This design was run with modified .lib files in place of the original ASAP7 PDK's. Gate delays, capacitances and power were changed (see the excerpt below), so these are not the results of the original ASAP7. The PDK's .lef, .gds and wire RC files are unchanged.

`config.mk`:
```
export PLATFORM = asap7
export DESIGN_NAME = two_phase_seq
export DESIGN_NICKNAME = d
export VERILOG_FILES = /design/src/rtl/two_phase_pkg.sv /design/src/rtl/phase_gen.sv /design/src/rtl/two_phase_seq.sv
export SDC_FILE = /design/constraint.sdc
export NUM_CORES = 1
export LEC_CHECK = 0
export BUFFER_PORTS_ARGS = -buffer_cell BUFx2_ASAP7_75t_R
export CAP_MARGIN = 20
export CORE_AREA = 1 1 8.6 8.8
export CORNER = WC
export CTS_CLUSTER_DIAMETER = 10
export CTS_CLUSTER_SIZE = 40
export DETAILED_ROUTE_END_ITERATION = 10
export DIE_AREA = 0 0 9.6 9.8
export PLACE_DENSITY = 0.91
export SYNTH_ARGS = -nofsm -noshare
export SYNTH_HDL_FRONTEND = slang
export SYNTH_SLANG_ARGS = --single-unit
export WC_NLDM_LIB_FILES = /design/modified/asap7sc7p5t_AO_RVT_SS_nldm_211120.lib /design/modified/asap7sc7p5t_INVBUF_RVT_SS_nldm_220122.lib /design/modified/asap7sc7p5t_OA_RVT_SS_nldm_211120.lib /design/modified/asap7sc7p5t_SIMPLE_RVT_SS_nldm_211120.lib /design/modified/asap7sc7p5t_SEQ_RVT_SS_nldm_220123.lib
```
`constraint.sdc`:
```
# times in ps, capacitances in fF
create_clock -name clk -period 1720 [get_ports clk]
set_input_delay 172 -clock clk [delete_from_list [all_inputs] [get_ports clk]]
set_output_delay 172 -clock clk [all_outputs]
set_load 5 [all_outputs]
```
`src/rtl/two_phase_pkg.sv`:
```
// Shared types and constants for the two-phase clock sequencer.
//   seq_state_e : top-level sequencer states
//   phase_e     : position inside one 4-tick CPU cycle (P0..P3)
//   CycleW      : width of the completed-cycle counter
package two_phase_pkg;

  localparam int unsigned CycleW = 16;

  typedef enum logic [2:0] {
    StIdle,
    StReset,
    StRun,
    StPause,
    StStep,
    StDone
  } seq_state_e;

  // P0: clk1 high, P1: gap, P2: clk2 high, P3: gap
  typedef enum logic [1:0] {
    PhP0 = 2'd0,
    PhP1 = 2'd1,
    PhP2 = 2'd2,
    PhP3 = 2'd3
  } phase_e;

endpackage

```
`src/rtl/phase_gen.sv`:
```
// Phase counter and non-overlapping clk1/clk2 decode for one CPU cycle.
// Ports:
//   clk_i          : system clock, rising edge
//   clear_i        : synchronous clear (phase P0, clocks low, inactive)
//   enable_i       : next tick belongs to an active CPU cycle
//   phase_o        : phase currently shown on clk1_o/clk2_o
//   end_of_cycle_o : high during an active P3 tick (its closing edge ends the cycle)
//   clk1_o, clk2_o : registered phase clocks
module phase_gen
  import two_phase_pkg::*;
(
  input  logic       clk_i,
  input  logic       clear_i,
  input  logic       enable_i,
  output logic [1:0] phase_o,
  output logic       end_of_cycle_o,
  output logic       clk1_o,
  output logic       clk2_o
);

  phase_e phase_q, phase_d;
  logic   active_q;
  logic   clk1_q, clk2_q;

  // A cycle entered from an inactive tick always starts at P0; otherwise advance,
  // letting P3 wrap naturally into the P0 of the following cycle.
  always_comb begin
    phase_d = PhP0;
    if (enable_i && active_q) begin
      phase_d = phase_e'(phase_q + 2'd1);
    end
  end

  always_ff @(posedge clk_i) begin
    if (clear_i) begin
      phase_q  <= PhP0;
      active_q <= 1'b0;
      clk1_q   <= 1'b0;
      clk2_q   <= 1'b0;
    end else begin
      phase_q  <= phase_d;
      active_q <= enable_i;
      clk1_q   <= enable_i && (phase_d == PhP0);
      clk2_q   <= enable_i && (phase_d == PhP2);
    end
  end

  assign phase_o        = phase_q;
  assign end_of_cycle_o = active_q && (phase_q == PhP3);
  assign clk1_o         = clk1_q;
  assign clk2_o         = clk2_q;

endmodule

```
`src/rtl/two_phase_seq.sv`:
```
// Two-phase processor clock sequencer: generates reset, free-run, pause and
// single-step sequences of non-overlapping clk1/clk2 phase clocks.
// Parameters:
//   RST_CYCLES : full cycles cpu_rst is held (1..15)
//   MAX_CYCLES : run cycles before DONE, 0 = unbounded
// Ports:
//   clk, rst (sync, active high), start/step/stop control pulses,
//   test/test2/test3 observation buses, clk1/clk2/cpu_rst processor outputs,
//   busy, done, cycle_cnt status.
// Optional feature: define TWO_PHASE_SEQ_SNAPSHOT_EN to add snap_test,
// snap_test2, snap_test3 and snap_valid, capturing the buses after every
// counted cycle.
module two_phase_seq
  import two_phase_pkg::*;
#(
  parameter int unsigned RST_CYCLES = 1,
  parameter int unsigned MAX_CYCLES = 8
) (
  input  logic              clk,
  input  logic              rst,
  input  logic              start,
  input  logic              step,
  input  logic              stop,
  input  logic [31:0]       test,
  input  logic [31:0]       test2,
  input  logic [31:0]       test3,
  output logic              clk1,
  output logic              clk2,
  output logic              cpu_rst,
  output logic              busy,
  output logic              done,
  output logic [CycleW-1:0] cycle_cnt
`ifdef TWO_PHASE_SEQ_SNAPSHOT_EN
  ,
  output logic [31:0]       snap_test,
  output logic [31:0]       snap_test2,
  output logic [31:0]       snap_test3,
  output logic              snap_valid
`endif
);

  localparam logic [CycleW-1:0] MaxCnt  = CycleW'(MAX_CYCLES);
  localparam bit                MaxEn   = (MAX_CYCLES != 0);
  localparam logic [3:0]        RstLast = 4'(RST_CYCLES - 1);

  seq_state_e        state_q, state_d;
  logic [3:0]        rst_cnt_q, rst_cnt_d;
  logic [CycleW-1:0] cnt_q, cnt_d;
  logic              stop_pend_q, stop_pend_d;
  logic              cpu_rst_q, cpu_rst_d;
  logic              busy_q, busy_d;
  logic              done_q, done_d;

  logic              enable;
  logic              eoc;
  logic              snap_take;
  logic              stop_req;
  logic [1:0]        phase;
  logic              unused_sig;

  phase_gen u_phase_gen (
    .clk_i          (clk),
    .clear_i        (rst),
    .enable_i       (enable),
    .phase_o        (phase),
    .end_of_cycle_o (eoc),
    .clk1_o         (clk1),
    .clk2_o         (clk2)
  );

  // start outranks step/stop whenever they coincide
  assign stop_req = stop_pend_q | (stop & ~start);

  always_comb begin
    state_d     = state_q;
    rst_cnt_d   = rst_cnt_q;
    cnt_d       = cnt_q;
    stop_pend_d = stop_pend_q;
    cpu_rst_d   = cpu_rst_q;
    done_d      = done_q;
    snap_take   = 1'b0;

    case (state_q)
      StIdle: begin
        if (start) begin
          state_d   = StReset;
          rst_cnt_d = '0;
          cpu_rst_d = 1'b1;
        end
      end
      StReset: begin
        if (eoc) begin
          if (rst_cnt_q == RstLast) begin
            state_d   = StRun;
            cpu_rst_d = 1'b0;
          end else begin
            rst_cnt_d = rst_cnt_q + 4'd1;
          end
        end
      end
      StRun: begin
        // A stop mid-cycle is remembered so the cycle always completes.
        stop_pend_d = stop_req;
        if (eoc) begin
          cnt_d     = cnt_q + 1'b1;
          snap_take = 1'b1;
          if (MaxEn && (cnt_d == MaxCnt)) begin
            state_d     = StDone;
            done_d      = 1'b1;
            stop_pend_d = 1'b0;
          end else if (stop_req) begin
            state_d     = StPause;
            stop_pend_d = 1'b0;
          end
        end
      end
      StPause: begin
        if (start) begin
          state_d = StRun;
        end else if (step) begin
          state_d = StStep;
        end
      end
      StStep: begin
        if (eoc) begin
          cnt_d     = cnt_q + 1'b1;
          snap_take = 1'b1;
          if (MaxEn && (cnt_d == MaxCnt)) begin
            state_d = StDone;
            done_d  = 1'b1;
          end else begin
            state_d = StPause;
          end
        end
      end
      StDone: begin
        if (start) begin
          state_d   = StReset;
          rst_cnt_d = '0;
          cnt_d     = '0;
          cpu_rst_d = 1'b1;
          done_d    = 1'b0;
        end
      end
      default: begin
        state_d = StIdle;
      end
    endcase

    // Phase clocks run in the tick after the edge whenever the next state is active.
    enable = (state_d == StReset) || (state_d == StRun) || (state_d == StStep);
    busy_d = enable;
  end

  always_ff @(posedge clk) begin
    if (rst) begin
      state_q     <= StIdle;
      rst_cnt_q   <= '0;
      cnt_q       <= '0;
      stop_pend_q <= 1'b0;
      cpu_rst_q   <= 1'b0;
      busy_q      <= 1'b0;
      done_q      <= 1'b0;
    end else begin
      state_q     <= state_d;
      rst_cnt_q   <= rst_cnt_d;
      cnt_q       <= cnt_d;
      stop_pend_q <= stop_pend_d;
      cpu_rst_q   <= cpu_rst_d;
      busy_q      <= busy_d;
      done_q      <= done_d;
    end
  end

  assign cpu_rst   = cpu_rst_q;
  assign busy      = busy_q;
  assign done      = done_q;
  assign cycle_cnt = cnt_q;

`ifdef TWO_PHASE_SEQ_SNAPSHOT_EN
  logic [31:0] snap_test_q, snap_test2_q, snap_test3_q;
  logic        snap_valid_q;

  always_ff @(posedge clk) begin
    if (rst) begin
      snap_test_q  <= '0;
      snap_test2_q <= '0;
      snap_test3_q <= '0;
      snap_valid_q <= 1'b0;
    end else begin
      snap_valid_q <= snap_take;
      if (snap_take) begin
        snap_test_q  <= test;
        snap_test2_q <= test2;
        snap_test3_q <= test3;
      end
    end
  end

  assign snap_test  = snap_test_q;
  assign snap_test2 = snap_test2_q;
  assign snap_test3 = snap_test3_q;
  assign snap_valid = snap_valid_q;
  assign unused_sig = ^phase;
`else
  assign unused_sig = ^{phase, snap_take, test, test2, test3};
`endif

endmodule

```
`asap7_excerpts/config.mk`:
```
# Some lines of asap7/config.mk
# The design's config.mk overrides what is set with ?=.
export DONT_USE_CELLS          = *x1p*_ASAP7* *xp*_ASAP7*
export DONT_USE_CELLS          += SDF* ICG*
export PLACE_DENSITY ?= 0.60
export MIN_ROUTING_LAYER       ?= M2
export MIN_CLK_ROUTING_LAYER   ?= M4
export MAX_ROUTING_LAYER       ?= M7
```
`asap7_excerpts/tech.lef`:
```
# Some lines of asap7/lef/asap7_tech_1x_201209.lef
LAYER M2
  TYPE ROUTING ;
  DIRECTION HORIZONTAL ;
  WIDTH 0.018 ;
  PITCH 0.045 0.036 ;
END M2
LAYER M3
  TYPE ROUTING ;
  DIRECTION VERTICAL ;
  PITCH 0.036 ;
  WIDTH 0.018 ;
END M3
LAYER M4
  TYPE ROUTING ;
  DIRECTION HORIZONTAL ;
  PITCH 0.048 ;
  WIDTH 0.024 ;
END M4
LAYER M5
  TYPE ROUTING ;
  DIRECTION VERTICAL ;
  PITCH 0.048 ;
  WIDTH 0.024 ;
END M5
LAYER M6
  TYPE ROUTING ;
  DIRECTION HORIZONTAL ;
  PITCH 0.064 ;
  WIDTH 0.032 ;
END M6
LAYER M7
  TYPE ROUTING ;
  DIRECTION VERTICAL ;
  PITCH 0.064 ;
  WIDTH 0.032 ;
  TYPE ROUTING ;
  DIRECTION VERTICAL ;
END M7
# Some lines of asap7/lef/asap7sc7p5t_28_R_1x_220121a.lef
SITE asap7sc7p5t
  CLASS CORE ;
  SIZE 0.054 BY 0.270 ;
END asap7sc7p5t
```
`asap7_excerpts/setRC.tcl`:
```
# Some lines of asap7/setRC.tcl
# Resistance in kohm and capacitance in fF, per um of wire. Final timing uses extracted values instead.
set_layer_rc -layer M2 -resistance 4.62311E-02 -capacitance 1.84542E-01
set_layer_rc -layer M3 -resistance 3.63251E-02 -capacitance 1.53955E-01
set_layer_rc -layer M4 -resistance 2.03083E-02 -capacitance 1.89434E-01
set_layer_rc -layer M5 -resistance 1.93005E-02 -capacitance 1.71593E-01
set_layer_rc -layer M6 -resistance 1.18619E-02 -capacitance 1.76146E-01
set_layer_rc -layer M7 -resistance 1.25311E-02 -capacitance 1.47030E-01
set_wire_rc -signal -resistance 3.23151E-02 -capacitance 1.73323E-01
set_wire_rc -clock -resistance 5.13971E-02 -capacitance 1.44549E-01
```
`asap7_excerpts/modified/cells.lib`:
```
/* modified .lib (not the original values) */
/* Excerpt of the modified library that the flow read. Cells: for some kinds of gate, the type with
   the most total area after synthesis of the first run. Some cells of the worst setup path after
   synthesis of the first run are included. Delay tables are given for some arcs of that path, cut
   to the rows and columns near its slews and loads. Of an arc's conditions, only those that set its
   delay on the path are kept. Further tables are examples, with their first few index points only.
   All files have the units and conditions of the first. Everything else is left out. */
/* /design/modified/asap7sc7p5t_AO_RVT_SS_nldm_211120.lib (modified) */
library (asap7sc7p5t_AO_RVT_SS_nldm_211120) {
  delay_model : table_lookup;
  capacitive_load_unit (1,ff);
  leakage_power_unit : "1pW";
  time_unit : "1ps";
  voltage_unit : "1V";
  nom_voltage : 0.63;
  lu_table_template (delay_template_7x7_x1) {
    variable_1 : input_net_transition;
    variable_2 : total_output_net_capacitance;
  }
  power_lut_template (power_template_7x7_x1) {
    variable_1 : input_transition_time;
    variable_2 : total_output_net_capacitance;
  }
  cell (AO21x1_ASAP7_75t_R) {
    area : 0.08748;
    leakage_power () {
      value : 574.405;
    }
    pin (Y) {
      direction : output;
      function : "(A1 * A2) + (B)";
      internal_power () {
        related_pin : "B";
        when : "(!A1 * !A2)";
        rise_power (power_template_7x7_x1) {
          index_1 ("5, 10, 20");
          index_2 ("0.72, 1.44");
          values ( \
            "0.0718336, 0.0741901", \
            "0.0697529, 0.0722005", \
            "0.0659271, 0.0680928" \
          );
        }
      }
    }
    pin (A1) {
      direction : input;
      capacitance : 0.637987;
    }
    pin (A2) {
      direction : input;
      capacitance : 0.655032;
    }
    pin (B) {
      direction : input;
      capacitance : 0.656135;
    }
  }
  cell (AOI21x1_ASAP7_75t_R) {
    area : 0.11664;
    pin (Y) {
      direction : output;
      function : "(!A1 * !B) + (!A2 * !B)";
      timing () {
        related_pin : "A1";
        timing_sense : negative_unate;
        timing_type : combinational;
        cell_rise (delay_template_7x7_x1) {
          index_1 ("10, 20, 40, 80");
          index_2 ("2.88, 5.76");
          values ( \
            "25.3329, 40.9433", \
            "27.4413, 43.1437", \
            "31.4811, 47.2875", \
            "38.4428, 55.8185" \
          );
        }
      }
    }
    pin (A1) {
      direction : input;
      capacitance : 1.27652;
    }
    pin (A2) {
      direction : input;
      capacitance : 1.09784;
    }
    pin (B) {
      direction : input;
      capacitance : 1.32227;
    }
  }
}
/* /design/modified/asap7sc7p5t_INVBUF_RVT_SS_nldm_220122.lib (modified) */
library (asap7sc7p5t_INVBUF_RVT_SS_nldm_211120) {
  lu_table_template (delay_template_7x7_x1) {
    variable_1 : input_net_transition;
    variable_2 : total_output_net_capacitance;
  }
  power_lut_template (power_template_7x7_x1) {
    variable_1 : input_transition_time;
    variable_2 : total_output_net_capacitance;
  }
  cell (BUFx2_ASAP7_75t_R) {
    area : 0.0729;
    leakage_power () {
      value : 1131.54;
    }
    pin (Y) {
      direction : output;
      function : "A";
      timing () {
        related_pin : "A";
        timing_sense : positive_unate;
        timing_type : combinational;
        cell_rise (delay_template_7x7_x1) {
          index_1 ("5, 10");
          index_2 ("1.44, 2.88");
          values ( \
            "23.6749, 28.8137", \
            "25.5151, 30.6768" \
          );
        }
      }
    }
    pin (A) {
      direction : input;
      capacitance : 0.592605;
    }
  }
  cell (INVx1_ASAP7_75t_R) {
    area : 0.04374;
    leakage_power () {
      value : 346.507;
    }
    pin (Y) {
      direction : output;
      function : "!A";
      timing () {
        related_pin : "A";
        timing_sense : negative_unate;
        timing_type : combinational;
        cell_rise (delay_template_7x7_x1) {
          index_1 ("5, 10, 20");
          index_2 ("0.72, 1.44, 2.88");
          values ( \
            "10.2341, 15.062, 24.5951", \
            "12.0567, 16.9179, 26.4618", \
            "15.6663, 20.6297, 30.1951" \
          );
        }
      }
      internal_power () {
        related_pin : "A";
        rise_power (power_template_7x7_x1) {
          index_1 ("5, 10");
          index_2 ("0.72, 1.44");
          values ( \
            "0.0776615, 0.0788604", \
            "0.0754415, 0.0771503" \
          );
        }
      }
    }
    pin (A) {
      direction : input;
      capacitance : 0.665581;
    }
  }
}
/* /design/modified/asap7sc7p5t_OA_RVT_SS_nldm_211120.lib (modified) */
library (asap7sc7p5t_OA_RVT_SS_nldm_211120) {
  lu_table_template (delay_template_7x7_x1) {
    variable_1 : input_net_transition;
    variable_2 : total_output_net_capacitance;
  }
  cell (OA211x2_ASAP7_75t_R) {
    area : 0.11664;
    leakage_power () {
      value : 1459.07;
    }
    pin (Y) {
      direction : output;
      function : "(A1 * B * C) + (A2 * B * C)";
      timing () {
        related_pin : "A2";
        timing_sense : positive_unate;
        timing_type : combinational;
        cell_rise (delay_template_7x7_x1) {
          index_1 ("40, 80, 160");
          index_2 ("1.44, 2.88");
          values ( \
            "63.1265, 71.6503", \
            "77.0055, 85.7127", \
            "95.4573, 104.349" \
          );
        }
      }
    }
    pin (A1) {
      direction : input;
      capacitance : 0.470619;
    }
    pin (A2) {
      direction : input;
      capacitance : 0.500659;
    }
    pin (B) {
      direction : input;
      capacitance : 0.37954;
    }
    pin (C) {
      direction : input;
      capacitance : 0.390162;
    }
  }
}
/* /design/modified/asap7sc7p5t_SIMPLE_RVT_SS_nldm_211120.lib (modified) */
library (asap7sc7p5t_SIMPLE_RVT_SS_nldm_211120) {
  lu_table_template (delay_template_7x7_x1) {
    variable_1 : input_net_transition;
    variable_2 : total_output_net_capacitance;
  }
  cell (AND2x2_ASAP7_75t_R) {
    area : 0.08748;
    leakage_power () {
      value : 1648.68;
    }
    pin (Y) {
      direction : output;
      function : "(A * B)";
      timing () {
        related_pin : "A";
        timing_sense : positive_unate;
        timing_type : combinational;
        cell_rise (delay_template_7x7_x1) {
          index_1 ("5, 10");
          index_2 ("1.44, 2.88, 5.76");
          values ( \
            "23.7985, 28.5704, 36.9751", \
            "24.9978, 29.7673, 38.1779" \
          );
        }
      }
    }
    pin (A) {
      direction : input;
      capacitance : 0.496721;
    }
    pin (B) {
      direction : input;
      capacitance : 0.544331;
    }
  }
  cell (NAND2x1_ASAP7_75t_R) {
    area : 0.08748;
    leakage_power () {
      value : 407.96;
    }
    pin (Y) {
      direction : output;
      function : "(!A) + (!B)";
      timing () {
        related_pin : "A";
        timing_sense : negative_unate;
        timing_type : combinational;
        cell_rise (delay_template_7x7_x1) {
          index_1 ("5, 10");
          index_2 ("0.72, 1.44");
          values ( \
            "12.5298, 16.5029", \
            "13.9062, 17.9133" \
          );
        }
      }
    }
    pin (A) {
      direction : input;
      capacitance : 1.27636;
    }
    pin (B) {
      direction : input;
      capacitance : 1.27573;
    }
  }
  cell (NOR2x1_ASAP7_75t_R) {
    area : 0.08748;
    leakage_power () {
      value : 486.911;
    }
    pin (Y) {
      direction : output;
      function : "(!A * !B)";
      timing () {
        related_pin : "A";
        timing_sense : negative_unate;
        timing_type : combinational;
        cell_rise (delay_template_7x7_x1) {
          index_1 ("5, 10, 20");
          index_2 ("0.72, 1.44");
          values ( \
            "16.0364, 21.384", \
            "17.9133, 23.3006", \
            "21.1625, 26.5901" \
          );
        }
      }
    }
    pin (A) {
      direction : input;
      capacitance : 0.883793;
    }
    pin (B) {
      direction : input;
      capacitance : 0.898315;
    }
  }
  cell (OR3x1_ASAP7_75t_R) {
    area : 0.08748;
    leakage_power () {
      value : 528.766;
    }
    pin (Y) {
      direction : output;
      function : "(A) + (B) + (C)";
    }
    pin (A) {
      direction : input;
      capacitance : 0.560163;
    }
    pin (B) {
      direction : input;
      capacitance : 0.521121;
    }
    pin (C) {
      direction : input;
      capacitance : 0.521652;
    }
  }
  cell (OR4x1_ASAP7_75t_R) {
    area : 0.10206;
    pin (Y) {
      direction : output;
      function : "(A) + (B) + (C) + (D)";
      timing () {
        related_pin : "D";
        timing_sense : positive_unate;
        timing_type : combinational;
        cell_fall (delay_template_7x7_x1) {
          index_1 ("40, 80");
          index_2 ("0.72, 1.44, 2.88");
          values ( \
            "72.9545, 80.2918, 91.993", \
            "79.3137, 86.7446, 98.4884" \
          );
        }
      }
    }
    pin (A) {
      direction : input;
      capacitance : 0.565068;
    }
    pin (B) {
      direction : input;
      capacitance : 0.520078;
    }
    pin (C) {
      direction : input;
      capacitance : 0.51597;
    }
    pin (D) {
      direction : input;
      capacitance : 0.535445;
    }
  }
  cell (XNOR2x2_ASAP7_75t_R) {
    area : 0.16038;
    leakage_power () {
      value : 2492.77;
    }
    pin (Y) {
      direction : output;
      function : "(A * B) + (!A * !B)";
    }
    pin (A) {
      direction : input;
      capacitance : 1.11872;
    }
    pin (B) {
      direction : input;
      capacitance : 1.0649;
    }
  }
  cell (XOR2x1_ASAP7_75t_R) {
    area : 0.17496;
    pin (Y) {
      direction : output;
      function : "(A * !B) + (!A * B)";
      timing () {
        related_pin : "A";
        timing_sense : positive_unate;
        timing_type : combinational;
        when : "!B";
        cell_rise (delay_template_7x7_x1) {
          index_1 ("40, 80");
          index_2 ("0.72, 1.44, 2.88");
          values ( \
            "55.9237, 63.5178, 78.1439", \
            "69.4863, 77.0605, 91.6194" \
          );
        }
      }
    }
    pin (A) {
      direction : input;
      capacitance : 1.7454;
    }
    pin (B) {
      direction : input;
      capacitance : 1.75493;
    }
  }
}
/* /design/modified/asap7sc7p5t_SEQ_RVT_SS_nldm_220123.lib (modified) */
library (asap7sc7p5t_SEQ_RVT_SS_nldm_220123) {
  lu_table_template (delay_template_7x7) {
    variable_1 : input_net_transition;
    variable_2 : total_output_net_capacitance;
  }
  power_lut_template (passive_power_template_7x1) {
    variable_1 : input_transition_time;
  }
  cell (DFFHQNx1_ASAP7_75t_R) {
    area : 0.2916;
    leakage_power () {
      value : 1385.23;
    }
    pin (QN) {
      direction : output;
      function : "IQN";
      timing () {
        related_pin : "CLK";
        timing_sense : non_unate;
        timing_type : rising_edge;
        cell_fall (delay_template_7x7) {
          index_1 ("5, 10, 20");
          index_2 ("2.88, 5.76");
          values ( \
            "125.558, 152.023", \
            "128.09, 154.562", \
            "133.107, 159.59" \
          );
        }
      }
    }
    pin (CLK) {
      direction : input;
      capacitance : 0.433239;
      internal_power () {
        when : "(!D * !QN)";
        fall_power (passive_power_template_7x1) {
          index_1 ("5, 10, 20");
          values ( \
            "0.541562, 0.539039, 0.534122" \
          );
        }
      }
    }
    pin (D) {
      direction : input;
      capacitance : 0.508984;
    }
    ff (IQN,IQNN) {
      clocked_on : "CLK";
      next_state : "!D";
    }
  }
}
```
Results with the modified .lib:
* The excerpt's cells in the synthesized netlist of the first run *
instances and area
  cell type                      count  area (um^2)
  DFFHQNx1                       31     9.040
  AO21x1                         20     1.750
  AOI21x1                        13     1.516
  INVx1                          33     1.443
  NAND2x1                        15     1.312
  AND2x2                         13     1.137
  OR3x1                          12     1.050
  OA211x2                        8      0.933
  OR4x1                          9      0.919
  NOR2x1                         8      0.700
  XNOR2x2                        2      0.321
  BUFx2                          4      0.292
  XOR2x1                         1      0.175
  types not in the excerpt (23)  59     6.867
  all cells                      228    27.454

* Slew, load and delay along the worst setup path after synthesis of the first run *
Ideal clock, no wire load.

start of the path
  kind = register -> register
  launch clock arrival = 0.0 ps

arcs
  cell type  arc        edge in and out  slew at the input (ps)  load (fF)  arc delay (ps)  output arrival (ps)
  DFFHQNx1   CLK -> QN  rise -> fall     0.0                     2.90       123.2           123.2
  OR3x2      C -> Y     fall -> fall     76.6                    3.84       89.3            212.5
  OR4x1      D -> Y     fall -> fall     42.2                    2.22       87.0            299.5
  AO32x1     A2 -> Y    fall -> fall     45.2                    0.55       42.9            342.4
  OA21x2     B -> Y     fall -> fall     14.9                    3.73       46.6            389.0
  AOI21x1    A1 -> Y    fall -> rise     38.5                    3.10       32.4            421.4
  XOR2x1     A -> Y     rise -> rise     46.6                    2.50       76.5            497.9
  OA211x2    A2 -> Y    rise -> rise     76.6                    0.51       70.2            568.2

at the end point
  arrival = 568.2 ps
  data required time = 1,678.3 ps
  path slack = 1,110.2 ps

Results with the modified .lib:
==> metrics.txt, run 1 <==
YS warnings=1; die width=9.60 µm; Hold Crit Start=stop_pend_q; vias after detailed routing=2081; IO Count=122; post-synth top area share=32.9%; compound-cell area share of the yosys netlist=27.5%; post-CTS setup buffer count=0; TritonCTS Buffers=5; Fillers=284; outcome=finished clean; Final Skew=8.15 ps; total power draw=0.0000337 W; fin crit share=38.5%; via/cell ratio=6.69; total track usage=6.92%; Yosys top cell by area=DFFHQNx1; Mapped Cells=228; layout net count=355; core area=57.2 µm²; ratio of cells with drive above 1 in the final layout=31.8%; DRC errors left=0; commonest non-fill, non-tap cells in the layout=INVx1 (33), BUFx2 (32), DFFHQNx1 (31); Final Max Tran Viols=0; Worst-Skew Late Latency=77 ps; Setup TNS Final=0 ps; Unique masters post-synth=36; RSZ-0062 raised after global routing=false; Worst setup SP type=flop; Worst EP arrival=714 ps; CTS hold repair buffers=0; routed wire length=503 µm; CTS resizes=0; Syn Nets=329; wire length per cell=1.62 µm; DP HPWL=379 µm; row cnt=28; H-tree depth=2; Achievable Freq=1510 MHz; max_cap viols=0; # setup viols final=0; Layout Area Growth over Synthesis=13.4%; r2r worst-path depth=7; vias in the first global route=1950; initial core utilization=48.0%; total die area=94.1 µm²; required time of the critical path=1771 ps; hold path cells=1; adder-cell share of the synthesized area=0%; Synth area leaders=DFFHQNx1 (33%), AO21x1 (6.4%), AOI21x1 (5.5%); Fin. Hold Viols=0; Cell Area, Synth=27.5 µm²; 1st-pass router iterations=3; remaining antenna violation count=0; Power Dens Cells=1080 nW/µm²; XOR/XNOR Fraction of Synth Area=2.97%; Setup Crit Path Kind=flop to flop; Clock Pin Slew Worst Setup and Hold Paths=43 ps; Tightest Hold Check Type=flop to flop; Clock Path Buffers=2; worst slew pin tran=231 ps; Simple-Gate Fraction of Synth Area=28.6%; CTS root buf=BUFx2; Worst Path Max Fanout=9; global-route wire length before repair=835 µm; main combinational cell family by area after synthesis=simple AND/OR/NAND/NOR gates; r2r endpoint=cycle_cnt[14]; routability congestion estimate from global placement=0.538; Crit. End Element=flop; P_leak=218 nW; diode count=0; Critical R2R Launch=state_q[2]; pin count of the biggest net entering global routing=18; Seq/Total Area, Yosys=32.9%; #FFs+latches synth=31; synthesized area per cell=0.120 µm²; Die Y=9.80 µm; minimum clock period=663 ps; most common cell after layout, fill and taps aside=INVx1; Peak VDD IR=0.242 mV; worst-case hold path end point=stop_pend_q; Relative slew margins=27.9%; CTS sink cnt=31; Reg2Reg Setup Slack=1057 ps; final global-route overflow total=0; Port Buf Inserts=25; 1st-iter DRT viols=32; CTS tree=done
==> cell families after synthesis <==
| group | after synthesis |
|---|---|
| AND/OR/NAND/NOR | 82 |
| AO/OA/AOI/OAI | 68 |
| buffers and inverters | 42 |
| flip-flops | 31 |
| XOR/XNOR | 5 |
==> critical path, stage by stage (launching register included) <==
cell	delay [ps]
DFFHQNx1	190
XOR2x2	124
NAND2x1	35
OA21x2	101
NAND2x1	52
OA21x2	66
OR3x1	53
INVx1	16
==> flip-flops by register name, indices dropped and copies added (netlist names) <==
register	count
u_phase_gen.clk2_o	1
state_q	3
cpu_rst	1
u_phase_gen.active_q	1
stop_pend_q	1
rst_cnt_q	4
done	1
u_phase_gen.phase_o	2
u_phase_gen.clk1_o	1
cycle_cnt	16
==> area by class of cell <==
class / count / area, µm² / area share, %
Clock buffer: 8 / 0.787 / 2.53
Inverter: 35 / 1.56 / 5.01
Multi-Input combinational cell: 155 / 16.2 / 52.1
Sequential cell: 31 / 9.04 / 29.0
Tap cell: 56 / 1.63 / 5.25
Timing Repair Buffer: 26 / 1.90 / 6.09
==> per-stage QoR <==
stage                     utilization [%]  worst slack (ps)  cells  cell area, µm²  hold WS, ps
final                                54.5              1057    311            31.1          116
after floorplan                         -              1110    228            27.5          111
after global placement               53.1              1077    303            30.3          115
after CTS                            54.5              1062    311            31.1          117
after detailed placement             53.1              1069    303            30.3          117
after global routing                 54.5              1042    311            31.1          119
==> synth_stat cells (all sizes together) <==
cell	instances
BUF	7
AND4	4
AND5	2
NOR3	2
AOI21	13
INV	35
NAND2	15
AND3	10
AO21	20
AO32	3
OA21	9
XNOR2	2
OR2	3
OR3	15
AO221	3
AOI211	3
OA211	8
AO22	1
OAI22	1
OR4	9
AND2	14
DFFHQN	31
XOR2	3
OAI21	7
NOR2	8
==> per-layer routing <==
metal / track usage (%) / wire (µm) / vias up
M1: - / - / 843
M7: 0 / 0 / -
M3: 13.9 / 259 / 112
M4: 2.86 / 49 / 18
M2: 14.8 / 185 / 1108
M6: 0 / 0 / 0
M5: 2.05 / 9 / 0
==> where the power goes <==
part / switching (W) / total [W] / internal, W
registers: 0.000000366 / 0.0000207 / 0.0000203
logic: 0.00000164 / 0.00000273 / 0.000000917
clock network: 0.00000573 / 0.0000102 / 0.00000446
==> worst max path at each step <==
stage | from | end
after floorplan | cycle_cnt[5] | u_phase_gen.active_q
after global placement | state_q[2] | cycle_cnt[14]
after detailed placement | state_q[2] | cycle_cnt[14]
after CTS | state_q[2] | cycle_cnt[14]
after global routing | state_q[2] | cycle_cnt[14]
final | state_q[2] | cycle_cnt[14]
(Power assumes the default switching activity.)
==> run 2: changes to the inputs <==
--- a/config.mk
+++ b/config.mk
@@ -7,13 +7,13 @@
 export LEC_CHECK = 0
 export BUFFER_PORTS_ARGS = -buffer_cell BUFx2_ASAP7_75t_R
 export CAP_MARGIN = 20
-export CORE_AREA = 1 1 8.6 8.8
+export CORE_AREA = 1 1 8.9 9.1
 export CORNER = WC
 export CTS_CLUSTER_DIAMETER = 10
 export CTS_CLUSTER_SIZE = 40
 export DETAILED_ROUTE_END_ITERATION = 10
-export DIE_AREA = 0 0 9.6 9.8
-export PLACE_DENSITY = 0.91
+export DIE_AREA = 0 0 9.9 10.1
+export PLACE_DENSITY = 0.86
 export SYNTH_ARGS = -nofsm -noshare
 export SYNTH_HDL_FRONTEND = slang
 export SYNTH_SLANG_ARGS = --single-unit
==> constraint.sdc (replaced) <==
# times in ps, capacitances in fF
create_clock -name clk -period 620 [get_ports clk]
set_input_delay 62 -clock clk [delete_from_list [all_inputs] [get_ports clk]]
set_output_delay 62 -clock clk [all_outputs]
set_load 5 [all_outputs]
Results with the modified .lib:
==> metrics.txt, run 2 (same netlist as run 1, synthesis figures left out) <==
Worst setup SP type=flop; Tightest Hold Check Type=input pin to flop; worst slew pin tran=165 ps (-66.2 ps); routability congestion estimate from global placement=0.566 (+5.3%); clock share of power=28.5% (-1.8 points); max reg flops=16 (unchanged); vias after detailed routing=2188 (+5.1%); commonest non-fill, non-tap cells in the layout=BUFx2 (53), INVx1 (33), DFFHQNx1 (31); core area=61.3 µm² (+7.3%); via/cell ratio=6.55 (-2.1%); diode count=0 (unchanged); CTS root buf=BUFx2; pin count of the biggest net entering global routing=17 (-1); Port Buf Inserts=25 (unchanged); Crit path max-delay family=compound AO/OA/AOI/OAI gates; Fin. Hold Viols=0 (unchanged); Final Skew=6.08 ps (-2.07 ps); RSZ-0062 raised after global routing=true; 1st-iter DRT viols=50 (+56%); ratio of cells with drive above 1 in the final layout=37.0% (+5.2 points); layout net count=377 (+6.2%); Setup Crit Path Kind=flop to flop; die width=9.90 µm (+3.1%); fin crit share=98.2% (+60 points); wire length per cell=1.56 µm (-3.6%); TritonCTS Buffers=5 (unchanged); outcome=finished clean; vias in the first global route=2088 (+7.1%); DRC errors left=0 (unchanged); Achievable Freq=1640 MHz (+8.9%); CTS sink cnt=31 (unchanged); Worst-Skew Late Latency=73 ps (-4 ps); critical path, cell by cell=OR3x2 -> OR4x1 -> AO32x1 -> OA21x2 -> AOI21x1 -> XOR2x1 -> OA211x2; Relative slew margins=48.6% (+21 points); P_leak=237 nW (+8.9%); Crit. End Element=flop; global-route wire length before repair=881 µm (+5.5%); Layout Area Growth over Synthesis=19.1%; Clock Path Buffers=2 (unchanged); row cnt=29 (+3.6%); final instance area=32.7 µm² (+5.0%); sw frac=22.9% (-0.042 points); crit path max-delay cell type=DFFHQNx1; routed wire length=521 µm (+3.6%); Die Y=10.1 µm (+3.1%); 1st-pass router iterations=4 (+1); Worst EP arrival=655 ps (-59 ps); Clock Pin Slew Worst Setup and Hold Paths=43 ps (about the same); most common cell after layout, fill and taps aside=BUFx2; initial core utilization=44.8% (-3.3 points); total die area=100 µm² (+6.3%); DP HPWL=403 µm (+6.5%); Power Dens Cells=2780 nW/µm² (+160%); CTS tree=done; CP Buf/Inv Count=0 (-1); Sw Pwr=0.0000209 W (+170%); # setup viols final=0 (unchanged); part of the power in registers=62.6% (+1.0 points); Int Pwr=0.0000698 W (+170%); Final Max Tran Viols=0 (unchanged); remaining antenna violation count=0 (unchanged); total track usage=6.77% (-0.15 points); required time of the critical path=666 ps (-1106 ps); Peak VDD IR=0.798 mV (+230%); combinational power share=8.8% (+0.7 points); Setup TNS Final=0 ps (unchanged); minimum clock period=609 ps (-53.9 ps); H-tree depth=2 (unchanged); IO Count=122 (unchanged); Max stage delay on crit path=126 ps (-64 ps); max_cap viols=0 (unchanged); final global-route overflow total=0 (unchanged); Worst Path Max Fanout=6 (-3); CTS hold repair buffers=0 (unchanged); Placed Area=31.7 µm² (+4.5%)
[run 2: final cells by class]
| class | count | area, µm² |
|---|---|---|
| fill | 328 | 28.6 |
| multi-input combinational | 155 | 16.2 |
| sequential | 31 | 9.04 |
| timing repair buffer | 48 | 3.50 |
| tap | 58 | 1.69 |
| inverter | 35 | 1.56 |
| clock buffer | 7 | 0.685 |
[run 2: worst paths after layout]
check                                  start                     end  slack (ps)  cells past startpoint
worst max register to register  cycle_cnt[2]  u_phase_gen.phase_o[0]          11                      7
worst min-delay path                     rst              state_q[1]          40                      3
worst min register to register   stop_pend_q             stop_pend_q         119                      1
worst max-delay path            cycle_cnt[2]  u_phase_gen.phase_o[0]          11                      7
[run 2: tightest hold or removal path, delay by kind of cell]
family	cells	cell delay, ps
simple gates	1	37
buf+inv	2	51
[run 2: power groups by stage]
stage / logic (W) / clock network [W] / registers [W]
floorplan: 0.00000669 / 0 / 0.0000593
global placement: 0.00000783 / 0 / 0.0000593
detailed placement: 0.00000790 / 0 / 0.0000593
CTS: 0.00000792 / 0.0000263 / 0.0000569
global route: 0.00000842 / 0.0000275 / 0.0000570
finish: 0.00000802 / 0.0000260 / 0.0000570
[run 2: what timing repair did]
action	CTS	global route
setup endpoints to repair	0	5
resized for setup	0	0
endpoints found under the hold margin	0	0
setup buffers	0	4
[run 2: stage by stage]
stage	hold slack, ps	total power [W]	utilization, %	setup WS [ps]	instances
after CTS	38.0	0.0000911	52.8	9.93	330
final	39.9	0.0000909	53.3	11.0	334
after detailed placement	116	0.0000672	51.7	21.9	323
after global routing	39.3	0.0000928	53.3	-3.28	334
after floorplan	72.6	0.0000660	-	10.2	228
after global placement	115	0.0000671	51.7	18.0	323
[run 2: per-layer routing]
metal | wire (µm) | track usage (%) | vias up
M5 | 13 | 1.68 | 0
M4 | 53 | 2.19 | 19
M2 | 192 | 14.2 | 1146
M7 | 0 | 0 | -
M6 | 0 | 0 | 0
M3 | 262 | 14.6 | 138
M1 | - | - | 885
==> run 3: changes to the inputs <==
--- a/config.mk
+++ b/config.mk
@@ -5,6 +5,7 @@
 export SDC_FILE = /design/constraint.sdc
 export NUM_CORES = 1
 export LEC_CHECK = 0
+export ABC_AREA = 1
 export BUFFER_PORTS_ARGS = -buffer_cell BUFx2_ASAP7_75t_R
 export CAP_MARGIN = 20
 export CORE_AREA = 1 1 8.9 9.1
@@ -13,7 +14,8 @@
 export CTS_CLUSTER_SIZE = 40
 export DETAILED_ROUTE_END_ITERATION = 10
 export DIE_AREA = 0 0 9.9 10.1
-export PLACE_DENSITY = 0.86
+export PLACE_DENSITY = 0.87
+export REMOVE_ABC_BUFFERS = 1
 export SYNTH_ARGS = -nofsm -noshare
 export SYNTH_HDL_FRONTEND = slang
 export SYNTH_SLANG_ARGS = --single-unit
Results with the modified .lib:
==> metrics.txt, run 3 <==
outcome=finished clean; required time of the critical path=668 ps (+3 ps); Layout Area Growth over Synthesis=15.9%; Peak VDD IR=0.819 mV (+2.6%); vias in the first global route=2050 (-1.8%); diode count=0 (unchanged); Sw Pwr=0.0000216 W (+3.5%); commonest non-fill, non-tap cells in the layout=INVx1 (43), BUFx2 (40), AND2x2 (33); Fin. Hold Viols=0 (unchanged); clock share of power=29.8% (+1.3 points); worst slew pin tran=154 ps (-10.5 ps); routed wire length=490 µm (-6.0%); # setup viols final=0 (unchanged); Fillers=345 (+5.2%); P_leak=232 nW (-2.1%); Worst-Skew Late Latency=75 ps (+2 ps); fin crit share=96.1% (-2.1 points); Setup Crit Path Kind=flop to flop; layout net count=378 (+0.27%); Unique masters post-synth=28 (-22%); IO Count=122 (unchanged); Worst setup SP type=flop; pin count of the biggest net entering global routing=16 (-1); Cell Area, Synth=28.4 µm² (+3.3%); 1st-iter DRT viols=58 (+16%); commonest cells in the netlist=INVx1 (43), AND2x2 (33), DFFHQNx1 (31); top_reg_cell synth=DFFHQNx1; remaining antenna violation count=0 (unchanged); Mapped Cells=241 (+5.7%); Final Max Tran Viols=0 (unchanged); most common cell in the netlist=INVx1; Worst Path Max Fanout=5 (-1); crit path max-delay cell type=DFFHQNx1; Crit. End Element=flop; Achievable Freq=1680 MHz (+2.2%); CTS tree=done; hold path cells=2 (-1); die width=9.90 µm (unchanged); total die area=100 µm² (unchanged); max reg flops=16 (unchanged); sw frac=22.9% (-0.039 points); combinational power share=9.1% (+0.3 points); Max stage delay on crit path=136 ps (+11 ps); TritonCTS Buffers=5 (unchanged); minimum clock period=596 ps (-13.1 ps); WL M4=59 µm (+11%); Final Skew=7.27 ps (+1.20 ps); Port Buf Inserts=25 (unchanged); routability congestion estimate from global placement=0.586 (+3.5%); fin cells=336 (+0.60%); FFs w/ async S/R, synth=0% (unchanged); final global-route overflow total=0 (unchanged); synthesized area per cell=0.118 µm² (-2.3%); r2r worst-path depth=13 (+6); #FFs+latches synth=31 (unchanged); most common cell after layout, fill and taps aside=INVx1; wire length per cell=1.46 µm (-6.5%); Tightest Hold Check Type=input pin to flop; ratio of cells with drive above 1 in the final layout=35.6% (-1.3 points); Clock Pin Slew Worst Setup and Hold Paths=43 ps (about the same); M3 routed WL=236 µm (-9.9%); RSZ-0062 raised after global routing=false; row cnt=29 (unchanged); Power Dens Cells=2870 nW/µm² (+3.1%); critical path, cell by cell=NOR2x2 -> BUFx2 -> AND2x2 -> AO21x1 -> NAND2x1 -> NAND2x1 -> AO21x1 -> NOR2x2 -> AO21x1 -> AOI21x1 -> AND2x2 -> AOI21x1 -> AND4x2; via/cell ratio=6.26 (-4.4%); initial core utilization=46.3% (+1.5 points); Cells after DPL=328 (+1.5%); YS warnings=1 (unchanged); Yosys top cell by area=DFFHQNx1; total track usage=6.43% (-0.33 points); post-synth top area share=31.9% (-1.0 points); Setup TNS Final=0 ps (unchanged); Seq/Total Area, Yosys=31.9% (-1.0 points); core area=61.3 µm² (unchanged); global-route wire length before repair=847 µm (-3.9%); Clock Path Buffers=2 (unchanged); Die Y=10.1 µm (unchanged); post-CTS setup buffer count=0 (unchanged); vias after detailed routing=2104 (-3.8%); max_cap viols=0 (unchanged); Synth area leaders=DFFHQNx1 (32%), AND2x2 (10%), INVx1 (6.6%); Worst EP arrival=644 ps (-10 ps); H-tree depth=2 (unchanged); DP HPWL=396 µm (-1.8%); CTS root buf=BUFx2; part of the power in registers=61.2% (-1.4 points); wl on M2=183 µm (-4.7%); 1st-pass router iterations=4 (unchanged); Relative slew margins=51.8% (+3.3 points); DRC errors left=0 (unchanged); CTS sink cnt=31 (unchanged); most used cell, CP=AO21x1; DR top layer=M5; Int Pwr=0.0000724 W (+3.7%); CTS hold repair buffers=0 (unchanged)
run 3: cell count changes after synthesis, sizes merged, moves of 5 or more:
cell   delta
OAI21     -6
NOR2     +11
OA211     -5
AO32      +6
AND3      +6
OR4       -8
NAND3     +5
OA21      -5
INV       +9
AND2     +19
AO31      +6
OR3      -13
run 3: timing repair:
item                       CTS  global route
hold endpoints to repair     0             0
setup endpoints to repair    0             3
resized for setup            0             1
run 3: worst paths after layout:
check / start / end / slack [ps]
worst min register to register: u_phase_gen.phase_o[1] / u_phase_gen.phase_o[1] / 116
worst min-delay path: rst / cpu_rst / 9
worst max-delay path: cycle_cnt[4] / u_phase_gen.clk2_o / 24
worst max register to register: cycle_cnt[4] / u_phase_gen.clk2_o / 24
run 3: stage by stage:
step / util [%] / area (µm²) / total power [W] / hold slack, ps / worst slack, ps
floorplan: - / 27.9 / 0.0000668 / 46.4 / -11.7
global placement: 52.3 / 32.1 / 0.0000685 / 98.5 / 30.4
detailed placement: 52.3 / 32.1 / 0.0000686 / 99.1 / 21.4
CTS: 53.6 / 32.9 / 0.0000949 / 6.31 / 14.6
global route: 53.6 / 32.9 / 0.0000966 / 4.11 / 3.02
finish: 53.6 / 32.9 / 0.0000943 / 8.92 / 24.0
run 3: layer usage:
| metal | GRT usage [%] | up-vias |
|---|---|---|
| M1 | - | 879 |
| M2 | 13.2 | 1064 |
| M3 | 13.8 | 142 |
| M4 | 2.47 | 19 |
| M5 | 1.68 | 0 |
| M6 | 0 | 0 |
| M7 | 0 | - |
run 3: layout make-up:
cell class | count | area, µm² | area share, %
clock buffers | 8 | 0.787 | 2.39
repair buffers | 34 | 2.48 | 7.54
well taps | 58 | 1.69 | 5.14
multi-input cells | 161 | 16.9 | 51.5
inverters | 44 | 1.94 | 5.90
flip-flops and latches | 31 | 9.04 | 27.5
run 3: kinds of logic after synthesis:
| kind of cell | after synthesis | synth area share, % |
|---|---|---|
| adder cells (fa/ha/maj) | 1 | 0.463 |
| AO/OA/AOI/OAI | 59 | 25.6 |
| flip-flops | 31 | 31.9 |
| buffers and inverters | 49 | 8.43 |
| AND/OR/NAND/NOR | 101 | 33.6 |
run 3: power by group through the flow:
stage / logic [W] / clock network [W] / registers [W]
global route: 0.00000902 / 0.0000300 / 0.0000577
detailed placement: 0.00000855 / 0 / 0.0000600
global placement: 0.00000849 / 0 / 0.0000600
floorplan: 0.00000680 / 0 / 0.0000600
CTS: 0.00000857 / 0.0000287 / 0.0000576
finish: 0.00000855 / 0.0000281 / 0.0000576
run 3: worst max-delay path, delay by kind of cell, from the launching register on:
family / cells / cell delay, ps
AND/OR/NAND/NOR: 7 / 228
AO/OA/AOI/OAI: 5 / 153
flip-flops: 1 / 136
buffers and inverters: 1 / 50
